**config.mk**
```make
export PLATFORM = ihp-sg13g2
export DESIGN_NAME = divider_r2
export DESIGN_NICKNAME = d
export VERILOG_FILES = /design/src/rtl/divider_r2_pkg.sv /design/src/rtl/divider_r2_step.sv /design/src/rtl/divider_r2.sv
export SDC_FILE = /design/constraint.sdc
export NUM_CORES = 1
export LEC_CHECK = 0
export BUFFER_PORTS_ARGS = -buffer_cell sg13g2_buf_2
export CAP_MARGIN = 20
export CORE_MARGIN = 22
export CORE_UTILIZATION = 30
export DETAILED_ROUTE_END_ITERATION = 10
export GPL_TIMING_DRIVEN = 0
export PLACE_DENSITY = 0.44
export SKIP_CTS_REPAIR_TIMING = 1
export SLEW_MARGIN = 25
export SYNTH_ARGS = -nofsm -noshare
export SYNTH_HDL_FRONTEND = slang
export SYNTH_SLANG_ARGS = --single-unit
export TNS_END_PERCENT = 100
```
**constraint.sdc**
```tcl
create_clock -name clk -period 3 [get_ports clk]
set_input_delay 0 -clock clk [delete_from_list [all_inputs] [get_ports clk]]
set_output_delay 0 -clock clk [all_outputs]
set_load 0.02 [all_outputs]
```
**src/rtl/divider_r2_pkg.sv**
```systemverilog
// rtl/divider_r2_pkg.sv - shared state encoding and counter sizing for the radix-2 divider
package divider_r2_pkg;

    typedef enum logic [1:0] {
        S_IDLE   = 2'd0,
        S_RUN    = 2'd1,
        S_RESULT = 2'd2
    } state_t;

    // Iteration counter must hold W-1; keep at least one bit for tiny widths.
    function automatic int cnt_width(input int w);
        return (w > 2) ? $clog2(w) : 1;
    endfunction

endpackage

```
**src/rtl/divider_r2_step.sv**
```systemverilog
// rtl/divider_r2_step.sv - one combinational restoring-division iteration
module divider_r2_step #(
    parameter int W = 32
) (
    input  logic [W-1:0] rem,
    input  logic [W-1:0] quo,
    input  logic [W-1:0] div,
    output logic [W-1:0] rem_nxt,
    output logic [W-1:0] quo_nxt
);

    logic [W:0] shifted;
    logic [W:0] trial;

    // trial stays W+1 wide: rem < div guarantees its MSB is a clean borrow flag.
    always_comb begin
        shifted = {rem, quo[W-1]};
        trial   = shifted - {1'b0, div};
        if (!trial[W]) begin
            rem_nxt = trial[W-1:0];
            quo_nxt = {quo[W-2:0], 1'b1};
        end else begin
            rem_nxt = shifted[W-1:0];
            quo_nxt = {quo[W-2:0], 1'b0};
        end
    end

endmodule

```
**src/rtl/divider_r2.sv**
```systemverilog
// rtl/divider_r2.sv - multi-cycle radix-2 restoring divider, W+2 cycles per op
// Optional signed operation when DIVIDER_R2_SIGNED_EN is defined.
module divider_r2
    import divider_r2_pkg::*;
#(
    parameter int W = 32
) (
    input  logic         clk,
    input  logic         rst,
    input  logic [W-1:0] a,
    input  logic [W-1:0] b,
    input  logic         pass,
    output logic [W-1:0] y,
    output logic [W-1:0] r,
    output logic         div0_r,
    output logic         y_vld_r,
    output logic         busy_r
);

    localparam int CW = cnt_width(W);

    state_t         state;
    logic [CW-1:0]  count_r;
    logic [W-1:0]   quo_r;
    logic [W-1:0]   rem_r;
    logic [W-1:0]   div_r;
    logic [W-1:0]   rem_nxt;
    logic [W-1:0]   quo_nxt;
    logic [W-1:0]   a_in;
    logic [W-1:0]   b_in;
    logic [W-1:0]   res_y;
    logic [W-1:0]   res_r;

`ifdef DIVIDER_R2_SIGNED_EN
    logic           sign_a;
    logic           sign_b;
    logic [W-1:0]   a_raw;

    // Divide magnitudes; the most negative value maps onto itself, which is its correct magnitude.
    always_comb begin
        a_in = a[W-1] ? (~a + 1'b1) : a;
        b_in = b[W-1] ? (~b + 1'b1) : b;
    end

    always_comb begin
        res_y = '1;
        res_r = a_raw;
        if (div_r != '0) begin
            res_y = (sign_a ^ sign_b) ? (~quo_r + 1'b1) : quo_r;
            res_r = sign_a ? (~rem_r + 1'b1) : rem_r;
        end
    end
`else
    always_comb begin
        a_in  = a;
        b_in  = b;
        res_y = quo_r;
        res_r = rem_r;
    end
`endif

    divider_r2_step #(.W(W)) u_step (
        .rem     (rem_r),
        .quo     (quo_r),
        .div     (div_r),
        .rem_nxt (rem_nxt),
        .quo_nxt (quo_nxt)
    );

    always_ff @(posedge clk or negedge rst) begin
        if (!rst) begin
            state   <= S_IDLE;
            count_r <= '0;
            quo_r   <= '0;
            rem_r   <= '0;
            div_r   <= '0;
            y       <= '0;
            r       <= '0;
            div0_r  <= 1'b0;
            y_vld_r <= 1'b0;
            busy_r  <= 1'b0;
`ifdef DIVIDER_R2_SIGNED_EN
            sign_a  <= 1'b0;
            sign_b  <= 1'b0;
            a_raw   <= '0;
`endif
        end else begin
            y_vld_r <= 1'b0;
            case (state)
                S_IDLE: begin
                    if (pass) begin
                        quo_r   <= a_in;
                        div_r   <= b_in;
                        rem_r   <= '0;
                        count_r <= CW'(W - 1);
                        state   <= S_RUN;
                        busy_r  <= 1'b1;
`ifdef DIVIDER_R2_SIGNED_EN
                        sign_a  <= a[W-1];
                        sign_b  <= b[W-1];
                        a_raw   <= a;
`endif
                    end
                end
                S_RUN: begin
                    rem_r   <= rem_nxt;
                    quo_r   <= quo_nxt;
                    count_r <= count_r - CW'(1);
                    if (count_r == '0) begin
                        state <= S_RESULT;
                    end
                end
                S_RESULT: begin
                    y       <= res_y;
                    r       <= res_r;
                    div0_r  <= (div_r == '0);
                    y_vld_r <= 1'b1;
                    state   <= S_IDLE;
                    busy_r  <= 1'b0;
                end
                default: begin
                    state  <= S_IDLE;
                    busy_r <= 1'b0;
                end
            endcase
        end
    end

endmodule

```
# After elaboration in Yosys (flattened, before gate mapping)
# Index checks and enable logic that the tools add are counted.
[totals] ram_bits=0 rom_bits=0 out_inout_bits=67 inputBits=67 reg_bits=170 n_memories=0 wordCells=39 latch_bits=0
[op_classes] n_mul=0 shift=0 n_addsub=2 muxes=14 eq_ne=4 div=0 order_cmp=0 n_reduce_logical=8 bitwise_logic=1
[ops] op="32-bit one-hot mux with 2 select lines" count=2
[ops] op="32-bit 2-to-1 mux" count=3
[ops] op="33-bit by 32-bit subtractor with 33-bit output" count=1
[ops] op="32-bit logical NOT" count=1
[ops] op="5-bit one-hot mux with 2 select lines" count=1
[ops] op="2-bit AND reduction" count=4
[ops] op="5-bit logical NOT" count=1
[ops] op="5-bit 2-to-1 mux" count=1
[ops] op="5-bit by 1-bit subtractor with 5-bit output (second input constant)" count=1
[ops] op="2-bit 2-to-1 mux" count=2
[ops] op="2-bit inequality test (second input constant)" count=2
[ops] op="2-bit one-hot mux with 2 select lines" count=1
[ops] op="1-bit 2-to-1 mux" count=3
[ops] op="2-bit by 1-bit equality test with 1-bit output (second input constant)" count=1
[ops] op="2-bit equality test (second input constant)" count=1
[ops] op="2-bit logical NOT" count=1
[ops] op="1-bit one-hot mux with 2 select lines" count=1
[ops] op="2-bit nonzero test" count=1
[ops] op="1-bit inverter" count=1

# Longest topological paths before layout
# Gate-level depths: netlist (run 1).
[depth] word_depth=3 mapped_depth=17 ltp_nobuf=13

# By module
# From an unflattened synthesis (run 1), not the netlist that was laid out.
[hier_totals] hier_cells=1414 hier_area_um2=21428.1
[by_module_without_submodules] mod="divider_r2" cells_per_inst=534 area_each_um2=12686.9 seq_area_each_um2=8328.1 instances=1
[by_module_without_submodules] mod="divider_r2_step" cells_per_inst=880 area_each_um2=8741.2 seq_area_each_um2=0.0 instances=1

# Least setup slack after synthesis (run 1)
# No wires, ideal clock.
[synth_timing] path_type="flip-flop to flip-flop" from="register div_r[15]" to="register rem_r[17]" n_path_buf=4 period_less_slack_ns=2.061 arrival_time_ns=1.929 setup_ns=0.132 path_stages_with_launch=18 required_ns=2.868 path_slack_ns=0.939 path_cell_list="dfrbpq_1 -> buf_4 -> inv_1 -> a221oi_1 -> o21ai_1 -> and3_1 -> nor4_1 -> o21ai_1 -> a22oi_1 -> nand3b_1 -> nand4_1 -> a21o_1 -> buf_1 -> nand3_1 -> buf_2 -> buf_4 -> or4_1 -> nand4_1"
[synth_via] elab_chain_len=3
[synth_rtl] element="from (decl)" line_no="divider_r2.sv:26" rtl="logic [W-1:0] div_r;"
[synth_rtl] element="from (signal assigned)" line_no="divider_r2.sv:93" rtl="div_r <= b_in;"
[synth_rtl] element="33-bit by 32-bit subtractor with 33-bit output" line_no="divider_r2_step.sv:18" rtl="trial = shifted - {1'b0, div};"
[synth_rtl] element="32-bit 2-to-1 mux" line_no="divider_r2_step.sv:19" rtl="if (!trial[W]) begin"
[synth_rtl] element="32-bit one-hot mux with 2 select lines" line_no="divider_r2.sv:89" rtl="case (state)"
[synth_rtl] element="to (signal assigned)" line_no="divider_r2.sv:106" rtl="rem_r <= rem_nxt;"
[synth_rtl] element="to (decl)" line_no="divider_r2.sv:25" rtl="logic [W-1:0] rem_r;"
# No other way between the ends.
# A chain may end at the register's enable or synchronous reset.

# Worst setup path in the final report (run 1)
[layout_timing] from="register div_r[14]" to="register rem_r[6]"
# The elaborated chain is that of the path after synthesis.

==> results.sh, run 1 <==
export IMPL_num_io_pins=134
export IMPL_chipHeight_um=280
export IMPL_cts_sinks=170
export IMPL_nFillCells=3518
export IMPL_fin_ws_ns=0.207
export IMPL_drt_wl_total_mm=45.6
export IMPL_synthToLayoutAreaGrowth_pct=26.5
export IMPL_vias=8580
export IMPL_io_buffers=132
export IMPL_path_class="reg -> reg"
export IMPL_placed_cell_area_um2=18600
export IMPL_critPathMaxFanout=8
export IMPL_critPathSlowestCell="nor2b_1"
export IMPL_crit_family="simple AND/OR/NAND/NOR gates"
export IMPL_status="finished with violations"
export IMPL_slew_headroom=0.856
export IMPL_synth_top_area_cell="dfrbpq_1"
export IMPL_final_util=0.383
export IMPL_cts_tree="built"
export IMPL_netlist_area_leader_share=0.497
export IMPL_clkLatencyLatePin_ns=0.37
export IMPL_max_cap_violations=0
export IMPL_synth_cell_types=29
export IMPL_drtIter0Drc=354
export IMPL_wl_per_cell_um=33.6
export IMPL_min_delay_path_class="in -> async"
export IMPL_layout_common_cells="170 x dfrbpq_1, 153 x buf_1, 149 x buf_2"
export IMPL_taps=0
export IMPL_yosys_warnings=1
export IMPL_drt_pass1_iter_count=5
export IMPL_ir_drop_mv=7.81
export IMPL_setup_viol=0
export IMPL_first_global_vias=8736
export IMPL_worst_slew_pin_slew_ns=0.361
export IMPL_core_um2=55300
export IMPL_dp_hpwl_mm=35.4
export IMPL_syn_nets=1083
export IMPL_antenna_cells=0
export IMPL_cts_path_max_buffers=3
export IMPL_netlist_area_um2=16800
export IMPL_avgSynthCellArea_um2=16.5
export IMPL_r2r_setup_slack_ns=0.21
export IMPL_layout_drive_gt1_share=0.157
export IMPL_antenna_left=0
export IMPL_violations="fanout limit"
export IMPL_cts_inserted_buffers=49
export IMPL_fmax_mhz=358
export IMPL_drc=0
export IMPL_power_density_nw_per_um2=528
export IMPL_critPathBufInv=5
export IMPL_vias_per_cell=6.33
export IMPL_min_period_over_period=0.931
export IMPL_grt_max_degree=17
export IMPL_fin_nets=1415
export IMPL_path_clk_slew_ns=0.03
export IMPL_start_util=0.303
export IMPL_cpMostUsedCell="buf_2"
export IMPL_synth_seq_cells=170
export IMPL_antenna_found_initial=0
export IMPL_final_area_um2=21200
export IMPL_arrival_ns=3.03
export IMPL_finalClockSkew_ns=0.00779
export IMPL_ys_top_cells_by_area="dfrbpq_1 50%, mux2_1 7.1%, o21ai_1 6.4%"
export IMPL_start_kind="register"
export IMPL_crit_chain="buf_2 -> nor2b_1 -> a221oi_1 -> nor4_1 -> and3_1 -> nor3_1 -> o21ai_1 -> a22oi_1 -> nand3b_1 -> nand4_1 -> buf_4 -> a21o_1 -> buf_1 -> buf_2 -> buf_2 -> nand4_1 -> xnor2_1 -> o21ai_1"
export IMPL_clockRootBuffer="buf_8"
export IMPL_critPathCaptureType="register"
export IMPL_synth_seq_area_share=0.497
export IMPL_period_needed_ns=2.79
export IMPL_cp_required_ns=3.24
export IMPL_grt_use_total=0.0755
export IMPL_core_rowCount=62
export IMPL_die_area_um2=78600
export IMPL_syn_inst=1016
export IMPL_slew_violations=0
export IMPL_overflow=0
export IMPL_p_leak_nw=2260
export IMPL_die_w_um=280
export IMPL_grt_pass1_wl_mm=66.2
export IMPL_place_ws_ns=-0.0253
export IMPL_final_common_cell="dfrbpq_1"
export IMPL_gp_congestion=0.490
export IMPL_max_stage_delay_ns=0.24
export IMPL_drv_fanout=1
export IMPL_holdWs_ns=0.0331
export IMPL_finalHoldViolations=0
export IMPL_cts_htree_levels=5
export IMPL_power_mw=11.2
==> synthesized netlist by cell type, drive strengths merged <==
cell type,instances
dfrbpq,170
nand2,123
o21ai,119
buf,96
mux2,66
nor2b,53
a22oi,47
inv,45
nor2,34
nand4,33
nand3,32
xnor2,28
xor2,27
nor3,26
a21oi,22
nand2b,22
nor4,15
a221oi,12
a21o,11
or4,11
and2,9
nand3b,5
and4,4
or2,3
and3,2
or3,1
==> where the power goes <==
group / switching, mW / internal, mW
combinational: 2.32 / 1.78
sequential: 0.340 / 4.36
clock: 0.795 / 1.59
==> registers in the layout (all words and copies together), names as in the netlist <==
signal	count
div_r	32
quo_r	32
r	32
rem_r	32
y	32
count_r	5
state	2
busy_r	1
div0_r	1
y_vld_r	1
==> path summary, 6_finish.rpt <==
kind                                       start                     to  cells past startpoint
setup / recovery           div_r[14]$_DFFE_PN0P_   rem_r[6]$_DFFE_PN0P_                     18
hold / removal                               rst   rem_r[8]$_DFFE_PN0P_                      2
setup reg to reg           div_r[14]$_DFFE_PN0P_   rem_r[6]$_DFFE_PN0P_                     18
hold reg to reg                r[31]$_DFFE_PN0P_      r[31]$_DFFE_PN0P_                      2
max in group asynchronous                    rst  quo_r[11]$_DFFE_PN0P_                      5
min in group clk                            pass  quo_r[21]$_DFFE_PN0P_                      4
==> cell type report <==
cell class              instances  area, µm²  area share
clock buffers                  49       1500      0.0709
multi-input cells             705       7410       0.349
flip-flops and latches        170       8330       0.393
plain buffers                  96        784      0.0370
clock inverters                10       54.4     0.00257
inverters                      45        247      0.0116
repair buffers                281       2880       0.136
==> cell families (layout without fill, tap and decap cells) <==
group                     count (synthesis)  in the layout  synth area share
AOI/OAI and AO/OA                       211            211             0.125
xor gates and xnor gates                 55             55            0.0476
buffers and inverters                   141            481            0.0614
DFF                                     170            170             0.497
muxes                                    66             66            0.0715
and+or+nand+nor                         373            373             0.197
==> through the flow <==
stage	instances	setup TNS (ns)
6_report	1356	0
5_1_grt	1356	-0.0384
4_1_cts	1289	-0.314
3_5_place_dp	1230	-0.0537
3_3_place_gp	1148	0
2_1_floorplan	1016	0
==> per-layer routing <==
| metal | GRT usage | routed length, µm |
|---|---|---|
| Metal5 | 0 | 6 |
| Metal2 | 0.179 | 23200 |
| Metal3 | 0.128 | 21300 |
| Metal4 | 0.000887 | 1090 |
No activity file was read; power rests on OpenSTA's default activity.
==> run 2, diff against run 1 <==
Settings changed: CORE_UTILIZATION 30 to 35, PLACE_DENSITY 0.44 to 0.51.
==> results.sh, run 2 (same netlist as run 1, synthesis figures left out) <==
export IMPL_antenna_cells=0
export IMPL_die_area_um2=69100
export IMPL_worst_slew_pin_slew_ns=0.317
export IMPL_antenna_found_initial=0
export IMPL_vias=8515
export IMPL_min_delay_start="pass"
export IMPL_power_mw=11.1
export IMPL_cts_sinks=170
export IMPL_violations="fanout limit"
export IMPL_min_period_over_period=0.923
export IMPL_crit_family="buffers and inverters"
export IMPL_finalHoldViolations=0
export IMPL_synthToLayoutAreaGrowth_pct=26.6
export IMPL_grt_max_degree=17
export IMPL_layout_common_cells="170 x dfrbpq_1, 154 x buf_1, 150 x buf_2"
export IMPL_drtIter0Drc=465
export IMPL_arrival_ns=3.00
export IMPL_dp_cells=1232
export IMPL_clkLatencyLatePin_ns=0.38
export IMPL_period_needed_ns=2.77
export IMPL_finalClockSkew_ns=0.00826
export IMPL_drt_wl_total_mm=43.0
export IMPL_pwr_share_seq=0.423
export IMPL_gp_congestion=0.508
export IMPL_power_density_nw_per_um2=525
export IMPL_overflow=0
export IMPL_core_um2=47100
export IMPL_fin_nets=1416
export IMPL_dp_hpwl_mm=33.2
export IMPL_clockRootBuffer="buf_8"
export IMPL_path_class="reg -> reg"
export IMPL_vias_per_cell=6.27
export IMPL_critPathCaptureType="register"
export IMPL_core_rowCount=57
export IMPL_cts_htree_levels=5
export IMPL_cts_tree="built"
export IMPL_layout_drive_gt1_share=0.157
export IMPL_critPathMaxFanout=8
export IMPL_drc=0
export IMPL_antenna_left=0
export IMPL_rsz0062_at_grt="yes"
export IMPL_cts_path_max_buffers=3
export IMPL_combPwrFrac=0.364
export IMPL_setup_viol=0
export IMPL_cpMostUsedCell="o21ai_1"
export IMPL_grt_pass1_wl_mm=62.9
export IMPL_stdcell_count=1357
export IMPL_nFillCells=2835
export IMPL_max_cap_violations=0
export IMPL_crit_chain="buf_4 -> buf_1 -> inv_1 -> a221oi_1 -> o21ai_1 -> and3_1 -> nor4_1 -> o21ai_1 -> a22oi_1 -> nand3b_1 -> nand4_1 -> buf_4 -> o21ai_1 -> buf_2 -> buf_2 -> nand4_1 -> xnor2_1 -> o21ai_1"
export IMPL_min_delay_path_class="in -> reg"
export IMPL_slew_violations=0
export IMPL_p_leak_nw=1750
export IMPL_cts_inserted_buffers=49
export IMPL_grt_use_total=0.0807
export IMPL_taps=0
export IMPL_netSwitchingFraction=0.305
export IMPL_status="finished with violations"
export IMPL_path_clk_slew_ns=0.03
export IMPL_r2r_setup_slack_ns=0.23
export IMPL_p_int_mw=7.73
export IMPL_num_io_pins=134
export IMPL_ir_drop_mv=8.80
export IMPL_die_w_um=263
export IMPL_drv_fanout=1
export IMPL_cp_required_ns=3.23
export IMPL_slew_headroom=0.874
export IMPL_fmax_mhz=361
export IMPL_p_sw_mw=3.40
export IMPL_max_stage_delay_ns=0.18
export IMPL_start_util=0.356
export IMPL_wl_per_cell_um=31.7
export IMPL_critPathBufInv=6
export IMPL_drt_pass1_iter_count=5
export IMPL_cp_startpoint="div_r[17]$_DFFE_PN0P_"
export IMPL_chipHeight_um=263
export IMPL_critPathSlowestCell="dfrbpq_1"
export IMPL_io_buffers=132
export IMPL_final_common_cell="dfrbpq_1"
export IMPL_start_kind="register"
export IMPL_r2r_start="div_r[17]$_DFFE_PN0P_"
export IMPL_clkPwrFrac=0.213
export IMPL_first_global_vias=8482
-- run 2: path summary, 6_finish.rpt --
| check | to | cells after the start |
|---|---|---|
| hold / removal | quo_r[11]$_DFFE_PN0P_ | 4 |
| setup reg to reg | rem_r[6]$_DFFE_PN0P_ | 18 |
| min in group asynchronous | div_r[6]$_DFFE_PN0P_ | 3 |
| hold reg to reg | r[1]$_DFFE_PN0P_ | 2 |
| setup / recovery | rem_r[6]$_DFFE_PN0P_ | 18 |
| max in group asynchronous | div_r[29]$_DFFE_PN0P_ | 6 |
-- run 2: power groups by stage --
stage	clock network, mW	registers [mW]	logic (mW)
final	2.38	4.71	4.05
after detailed placement	0	4.74	3.92
after global routing	2.50	4.79	4.47
after CTS	2.41	4.72	3.94
after global placement	0	4.75	3.79
after floorplan	0	4.82	2.63
-- run 2: worst min-delay path, stage by stage --
cell	delay [ns]
buf_1	0.12
buf_1	0.12
a22oi_1	0.09
o21ai_1	0.06
-- run 2: layer usage --
layer	up-vias	wire length [µm]	share of wire	track usage
Metal1	4340	-	-	-
Metal2	3991	21900	0.51	0.194
Metal3	182	19800	0.46	0.134
Metal4	2	1310	0.031	0.00119
Metal5	-	5	0.00012	0
-- run 2: layout make-up --
type                    count  area (µm²)  share of cell area
inverters                  45         245              0.0115
flip-flops and latches    170        8330               0.392
clock buffers              49        1500              0.0709
plain buffers              96         784              0.0369
repair buffers            282        2880               0.136
multi-input cells         705        7420               0.350
clock inverters            10        54.4             0.00257
-- run 2: per-stage QoR --
stage               setup slack (ns)  hold WS [ns]   util  instance area (µm²)  TNS, ns
floorplan                      0.939        0.0956      -                16800        0
global placement               0.264         0.160  0.382                18000        0
detailed placement            0.0485         0.164  0.395                18600        0
CTS                           0.0168        -0.244  0.428                20100        0
global route                 -0.0234        0.0218  0.451                21200  -0.0234
finish                         0.230        0.0456  0.451                21200        0
==> run 3, diff against run 2 <==
Settings changed: ABC_CLOCK_PERIOD_IN_PS set to 3000, CORE_UTILIZATION 35 to 58, PLACE_DENSITY 0.51 to 0.79.
==> results.sh, run 3 (same netlist as run 1, synthesis figures left out) <==
export IMPL_min_period_over_period=0.938
export IMPL_layout_common_cells="170 x dfrbpq_1, 153 x buf_1, 150 x buf_2"
export IMPL_cts_sinks=170
export IMPL_num_io_pins=134
export IMPL_stdcell_count=1355
export IMPL_clkPwrFrac=0.211
export IMPL_drt_pass1_iter_count=5
export IMPL_io_buffers=132
export IMPL_dp_hpwl_mm=30.7
export IMPL_final_common_cell="dfrbpq_1"
export IMPL_netSwitchingFraction=0.308
export IMPL_max_cap_violations=0
export IMPL_route_metal4_wl_mm=2.56
export IMPL_regArea_um2=8330
export IMPL_wl_metal3_mm=17.8
export IMPL_vias_per_cell=6.59
export IMPL_power_density_nw_per_um2=527
export IMPL_drt_wl_total_mm=42.0
export IMPL_layout_drive_gt1_share=0.156
export IMPL_die_area_um2=45800
export IMPL_nFillCells=1135
export IMPL_vias=8933
export IMPL_cts_path_max_buffers=3
export IMPL_fmax_mhz=355
export IMPL_grt_use_total=0.114
export IMPL_critPathMaxFanout=8
export IMPL_gp_congestion=0.526
export IMPL_combPwrFrac=0.365
export IMPL_cts_htree_levels=5
export IMPL_arrival_ns=3.06
export IMPL_drv_fanout=1
export IMPL_fin_nets=1414
export IMPL_final_util=0.752
export IMPL_antenna_left=0
export IMPL_multi_input_area_um2=7410
export IMPL_violations="fanout limit"
export IMPL_antenna_found_initial=0
export IMPL_synthToLayoutAreaGrowth_pct=26.4
export IMPL_cts_tree="built"
export IMPL_pwr_share_seq=0.425
export IMPL_start_kind="register"
export IMPL_p_sw_mw=3.44
export IMPL_clockRootBuffer="buf_8"
export IMPL_p_leak_nw=619
export IMPL_critPathCaptureType="register"
export IMPL_first_global_vias=8341
export IMPL_core_um2=28200
export IMPL_wl_per_cell_um=31.0
export IMPL_clkLatencyLatePin_ns=0.37
export IMPL_die_w_um=214
export IMPL_period_needed_ns=2.81
export IMPL_ir_drop_mv=11.4
export IMPL_cp_required_ns=3.24
export IMPL_cts_inserted_buffers=49
export IMPL_overflow=0
export IMPL_chipHeight_um=214
export IMPL_p_int_mw=7.72
export IMPL_path_class="reg -> reg"
export IMPL_antenna_cells=0
export IMPL_drtIter0Drc=604
export IMPL_grt_max_degree=17
export IMPL_path_clk_slew_ns=0.03
export IMPL_slew_headroom=0.868
export IMPL_min_delay_path_class="in -> reg"
export IMPL_dp_cells=1230
export IMPL_drc=0
export IMPL_start_util=0.595
export IMPL_grt_pass1_wl_mm=59.4
export IMPL_finalClockSkew_ns=0.00755
export IMPL_core_rowCount=44
export IMPL_taps=0
export IMPL_finalHoldViolations=0
export IMPL_slew_violations=0
export IMPL_wl_metal2_mm=21.6
export IMPL_status="finished with violations"
export IMPL_setup_viol=0
export IMPL_worst_slew_pin_slew_ns=0.331
==> run 3: cell count changes in the layout (fill, tap and decap cells not counted) <==
cell	previous run	this run
nor4_1	14	15
buf_1	154	153
buf_4	10	9
nor4_2	1	0
==> run 3: worst paths after layout <==
check,startpoint,to,slack [ns],depth (start not counted)
setup / recovery,div_r[17]$_DFFE_PN0P_,rem_r[22]$_DFFE_PN0P_,0.19,20
hold / removal,pass,quo_r[22]$_DFFE_PN0P_,0.03,4
setup reg to reg,div_r[17]$_DFFE_PN0P_,rem_r[22]$_DFFE_PN0P_,0.19,20
hold reg to reg,r[26]$_DFFE_PN0P_,r[26]$_DFFE_PN0P_,0.28,2
max in group asynchronous,rst,r[29]$_DFFE_PN0P_,2.09,5
min in group asynchronous,rst,rem_r[25]$_DFFE_PN0P_,0.19,3
==> run 3: cell type report <==
class                      instances  area share
sequential                       170       0.393
multi-input combinational        705       0.350
clock inverter                    10     0.00257
timing repair buffer             280       0.135
buffer                            96      0.0370
inverter                          45      0.0116
clock buffer                      49      0.0710
==> run 3: worst max-delay path: stages (launching register included) <==
cell and delay [ns]:
dfrbpq_1 0.18, buf_4 0.09, buf_1 0.13, inv_1 0.13
a221oi_1 0.12, nor4_1 0.23, and3_1 0.22, nor3_1 0.07
o21ai_1 0.15, a22oi_1 0.13, nand3b_1 0.13, nand4_1 0.06
buf_2 0.09, buf_1 0.08, a21o_1 0.07, buf_1 0.08
buf_2 0.12, buf_2 0.17, nand4_1 0.17, xor2_1 0.15
o21ai_1 0.09
==> run 3: per-stage QoR <==
stage	hold slack, ns	setup slack (ns)	TNS [ns]	cell area, µm²	total power [mW]
floorplan	0.0956	0.939	0	16800	7.45
global placement	0.161	0.415	0	18000	8.39
detailed placement	0.164	0.125	0	18600	8.61
CTS	-0.239	0.0958	0	20100	11.0
global route	0.00709	-0.00439	-0.00439	21200	11.7
finish	0.0297	0.185	0	21200	11.2
==> run 3: per-layer routing <==
layer,GRT usage,share of wire
Metal4,0.00422,0.061
Metal5,0,0.00098
Metal3,0.178,0.42
Metal2,0.288,0.51
==> run 3: power by group through the flow <==
stage / combinational, mW / sequential (mW) / clock (mW)
after detailed placement: 3.86 / 4.75 / 0
after global placement: 3.66 / 4.73 / 0
after global routing: 4.44 / 4.80 / 2.45
after floorplan: 2.63 / 4.82 / 0
after CTS: 3.91 / 4.73 / 2.35
final: 4.07 / 4.74 / 2.35
